--- config.mk ---
export PLATFORM = asap7
export DESIGN_NAME = zicntr_csr_reader
export DESIGN_NICKNAME = d
export VERILOG_FILES = /design/src/rtl/zicntr_csr_reader.sv
export SDC_FILE = /design/constraint.sdc
export NUM_CORES = 1
export LEC_CHECK = 0
export BUFFER_PORTS_ARGS = -buffer_cell BUFx2_ASAP7_75t_R
export CORE_UTILIZATION = 35
export CORNER = BC
export CTS_BUF_LIST = BUFx8_ASAP7_75t_R
export CTS_CLUSTER_SIZE = 28
export DETAILED_ROUTE_END_ITERATION = 8
export SYNTH_ARGS = -nofsm -noshare
export SYNTH_HDL_FRONTEND = slang
export SYNTH_SLANG_ARGS = --single-unit
--- constraint.sdc ---
# times in ps, capacitances in fF
create_clock -name clk -period 650 [get_ports clk]
set_input_delay 195 -clock clk [delete_from_list [all_inputs] [get_ports clk]]
set_output_delay 195 -clock clk [all_outputs]
set_load 10 [all_outputs]
--- src/rtl/zicntr_csr_reader.sv ---
// Zicntr cycle/time/instret counters with a read-only CSR port (valid/ready in, registered response out).
// Optional ZICNTR_HALF_SNAPSHOT_EN: XLEN=32 high-half reads return bits captured by the preceding low-half read.
module zicntr_csr_reader #(
  parameter int XLEN = 32  // 32 or 64 only
) (
  input  logic            clk,
  input  logic            reset,
  input  logic            InstructionRetired,
  input  logic            CsrReq,
  input  logic [11:0]     CsrAddr,
  input  logic            CsrWrite,
  output logic            CsrReady,
  output logic            RspValid,
  input  logic            RspReady,
  output logic [XLEN-1:0] RspData,
  output logic            RspIllegal
);

  logic [63:0]     cycle_q, cycle_d;
  logic [63:0]     instret_q, instret_d;
  logic            rsp_valid_q, rsp_illegal_q;
  logic [XLEN-1:0] rsp_data_q;

  logic            hit, high, sel_instret, legal, accept;
  logic [63:0]     ctr;
  logic [XLEN-1:0] rd_value;

  assign CsrReady = !rsp_valid_q || RspReady;
  assign accept   = CsrReq && CsrReady;

  always_comb begin
    hit         = 1'b0;
    high        = 1'b0;
    sel_instret = 1'b0;
    case (CsrAddr)
      12'hC00, 12'hC01: hit = 1'b1;
      12'hC02, 12'hB02: begin
        hit         = 1'b1;
        sel_instret = 1'b1;
      end
      12'hC80, 12'hC81: if (XLEN == 32) begin
        hit  = 1'b1;
        high = 1'b1;
      end
      12'hC82, 12'hB82: if (XLEN == 32) begin
        hit         = 1'b1;
        high        = 1'b1;
        sel_instret = 1'b1;
      end
      default: ;
    endcase
  end

  // Every mapped counter is read-only, so any write attempt is illegal.
  assign legal = hit && !CsrWrite;
  assign ctr   = sel_instret ? instret_q : cycle_q;

`ifdef ZICNTR_HALF_SNAPSHOT_EN
  logic [31:0] snap_q;
  logic        snap_vld_q, snap_inst_q;
  logic        snap_hit;

  assign snap_hit = high && snap_vld_q && (snap_inst_q == sel_instret);

  always_ff @(posedge clk or negedge reset) begin
    if (!reset) begin
      snap_q      <= '0;
      snap_vld_q  <= 1'b0;
      snap_inst_q <= 1'b0;
    end else if (accept && legal && (XLEN == 32)) begin
      if (!high) begin
        snap_q      <= ctr[63:32];
        snap_vld_q  <= 1'b1;
        snap_inst_q <= sel_instret;
      end else if (snap_hit) begin
        snap_vld_q  <= 1'b0;
      end
    end
  end

  always_comb begin
    rd_value = ctr[XLEN-1:0];
    if (snap_hit)  rd_value = XLEN'(snap_q);
    else if (high) rd_value = XLEN'(ctr[63:32]);
  end
`else
  always_comb begin
    rd_value = ctr[XLEN-1:0];
    if (high) rd_value = XLEN'(ctr[63:32]);
  end
`endif

  assign cycle_d   = cycle_q + 64'd1;
  assign instret_d = instret_q + {63'd0, InstructionRetired};

  always_ff @(posedge clk or negedge reset) begin
    if (!reset) begin
      cycle_q   <= '0;
      instret_q <= '0;
    end else begin
      cycle_q   <= cycle_d;
      instret_q <= instret_d;
    end
  end

  // Accept and drain can coincide; a new accept simply overwrites the slot.
  always_ff @(posedge clk or negedge reset) begin
    if (!reset) begin
      rsp_valid_q   <= 1'b0;
      rsp_data_q    <= '0;
      rsp_illegal_q <= 1'b0;
    end else if (accept) begin
      rsp_valid_q   <= 1'b1;
      rsp_data_q    <= legal ? rd_value : '0;
      rsp_illegal_q <= !legal;
    end else if (RspReady) begin
      rsp_valid_q   <= 1'b0;
    end
  end

  assign RspValid   = rsp_valid_q;
  assign RspData    = rsp_data_q;
  assign RspIllegal = rsp_illegal_q;

endmodule
==> flow_summary.json <==
{
  "status": "complete, no violations",
  "ir_drop_uv": 2670,
  "wl_microns": 2840,
  "fmax_ghz": 2.24,
  "r2r-start": "instret_q[0]",
  "worst_hold_slack_ps": 39.9,
  "nets": 1044,
  "ios": 53,
  "timing.final.crit_share": 0.686,
  "tightest_slew_ps": 196,
  "area_growth_pct": 13.1,
  "yosysMostFrequentCell": "DFFASRHQNx1",
  "cts-hold-fix-buffers": 0,
  "postCtsResizedCells": 0,
  "critPathArrivalTime_ps": 251,
  "synth_cell_types": 25,
  "finalHoldViolCount": 0,
  "finalCriticalPeriod_ps": 446,
  "holdPathEnd": "RspIllegal",
  "end_kind": "output pin",
  "fp.dieW_microns": 21.1,
  "min_from": "RspIllegal",
  "synth_warnings": 1,
  "wl_per_cell_microns": 2.41,
  "synth_area_leaders": "DFFASRHQNx1 (48%), XOR2x2 (6.5%), OR4x1 (4.9%)",
  "postCtsSetupBuffers": 0,
  "dr.first_iter.drc_count": 241,
  "p_per_area_nw_per_um2": 4500,
  "htreeDepth": 4,
  "post-dp-hpwl_microns": 2140,
  "r2r_cells": 6,
  "ant_nets": 0,
  "syn_inst": 824,
  "port_buffers": 52,
  "coreArea_sq_um": 360,
  "clockBufferDepth": 2,
  "ys.flop_type": "DFFASRHQNx1",
  "rsz0062_at_grt": "false",
  "place_area_sq_um": 141,
  "die_h_microns": 21.1,
  "cts_tree": "done",
  "synthTopCellsByCount": "DFFASRHQNx1 (162), INVx1 (88), OR3x1 (67), OR4x1 (61), XOR2x2 (52)",
  "die-area_sq_um": 446,
  "cts_made_buffers": 17,
  "cp_max_fo": 3,
  "reg2reg_slack_ps": 316,
  "cp-start-kind": "input port",
  "drtPass1Iterations": 4,
  "fin_total_pwr_mw": 0.652,
  "setup_tns_ps": 0,
  "grt_pass1_vias": 7465,
  "grt_pass1_wl_microns": 4340,
  "std_cell_rows": 70,
  "cts-root-buf": "BUFx8",
  "antennaDiodeCount": 0,
  "synth_area_sq_um": 128,
  "yosysTopAreaCell": "DFFASRHQNx1",
  "grt_max_degree": 86,
  "leakagePower_nw": 71.1,
  "synth_top_area_frac": 0.480,
  "route.detailed.drc": 0,
  "reg2reg_to": "instret_q[49]",
  "synthArstFlopShare": 1.00,
  "clock_latency_ps": 50,
  "yosysSeqAreaShare": 0.480,
  "globalRoute.totalOverflow": 0,
  "vias": 8681,
  "gp_congestion": 0.561,
  "final_area_sq_um": 145,
  "drt-vias-per-instance": 7.37,
  "ys_ff_latch": 162,
  "clock_sinks": 162,
  "finalClockSkew_ps": 4.29,
  "setup_violations": 0,
  "grtUsageTotal": 0.0776,
  "start_util": 0.355,
  "layout.cells.non_filler": 1178,
  "cts.clk_slew.worst_paths_ps": 13,
  "drv_cap": 0,
  "drive_above_1_share": 0.272,
  "holdPathStages": 1,
  "syn_avg_cell_area_sq_um": 0.155,
  "hp-class": "flop to flop",
  "critPathKind": "input port to output pin",
  "required_ps": 455,
  "dp.cells": 1147,
  "relSlewSlack": 0.389,
  "final_max_slew_viol_count": 0
}
-- area by class of cell --
type | count | area (sq um)
fillers | 1794 | 215
flip-flops and latches | 162 | 61.4
multi-input cells | 539 | 60.1
tie cells | 162 | 7.09
repair buffers | 56 | 4.27
well taps | 140 | 4.08
inverters | 88 | 3.85
clock buffers | 18 | 3.15
clock inverters | 13 | 0.875
-- worst max-delay path, cell delays in order --
cell   delay (ps)
BUFx2          11
OR2x2          18
BUFx2          26
-- stage by stage --
step,utilization,setup WS [ps]
6_report,0.402,204
5_1_grt,0.402,203
4_1_cts,0.402,204
3_5_place_dp,0.391,165
3_3_place_gp,0.391,166
2_1_floorplan,-,220
-- cells in the final DEF, fill, tap and decap left out, types with 3 or more instances in the layout --
cell,instances
OR2x2,20
OA21x2,6
AND3x1,3
TIEHIx1,162
AO21x1,32
OR3x1,67
XNOR2x1,3
BUFx2,51
XOR2x2,52
INVx3,5
BUFx3,3
OR5x1,27
NAND2x1,34
AO22x1,32
OA211x2,33
DFFASRHQNx1,162
AOI21x1,47
XNOR2x2,36
OAI21x1,18
NOR2x1,14
INVx1,91
OR4x1,61
INVx4,3
AND2x2,50
BUFx8,18
-- power by group --
part / internal, mW / total, mW / switching (mW)
combinational: 0.0345 / 0.0704 / 0.0359
clock: 0.133 / 0.274 / 0.140
sequential: 0.275 / 0.308 / 0.0329
total: 0.443 / 0.652 / 0.209
-- registers in the layout, indices dropped and copies added, names as in the netlist --
signal and cells:
RspIllegal 1, instret_q 64, RspValid 1, cycle_q 64
RspData 32
-- per-layer routing --
metal  global-route usage  wire [microns]  vias up
M4                 0.0196             231       58
M3                  0.156            1450      488
M1                      -               -     3109
M7                      0               0        -
M5                 0.0161              45        0
M6                      0               0        0
M2                  0.188            1120     5026
-- cell families after synthesis --
group,share of synthesized area
AO/OA/AOI/OAI,0.152
other,0.000342
buffers and inverters,0.0506
AND/OR/NAND/NOR,0.203
flip-flops,0.480
XOR/XNOR,0.114
-- how the worst max path moves through the flow --
stage,from,endpoint,depth (start not counted)
6_report,RspReady,CsrReady,3
5_1_grt,RspReady,CsrReady,3
4_1_cts,RspReady,CsrReady,3
3_5_place_dp,InstructionRetired,instret_q[49],8
3_3_place_gp,InstructionRetired,instret_q[49],8
2_1_floorplan,RspReady,CsrReady,2
No activity file was read; power rests on OpenSTA's default activity.
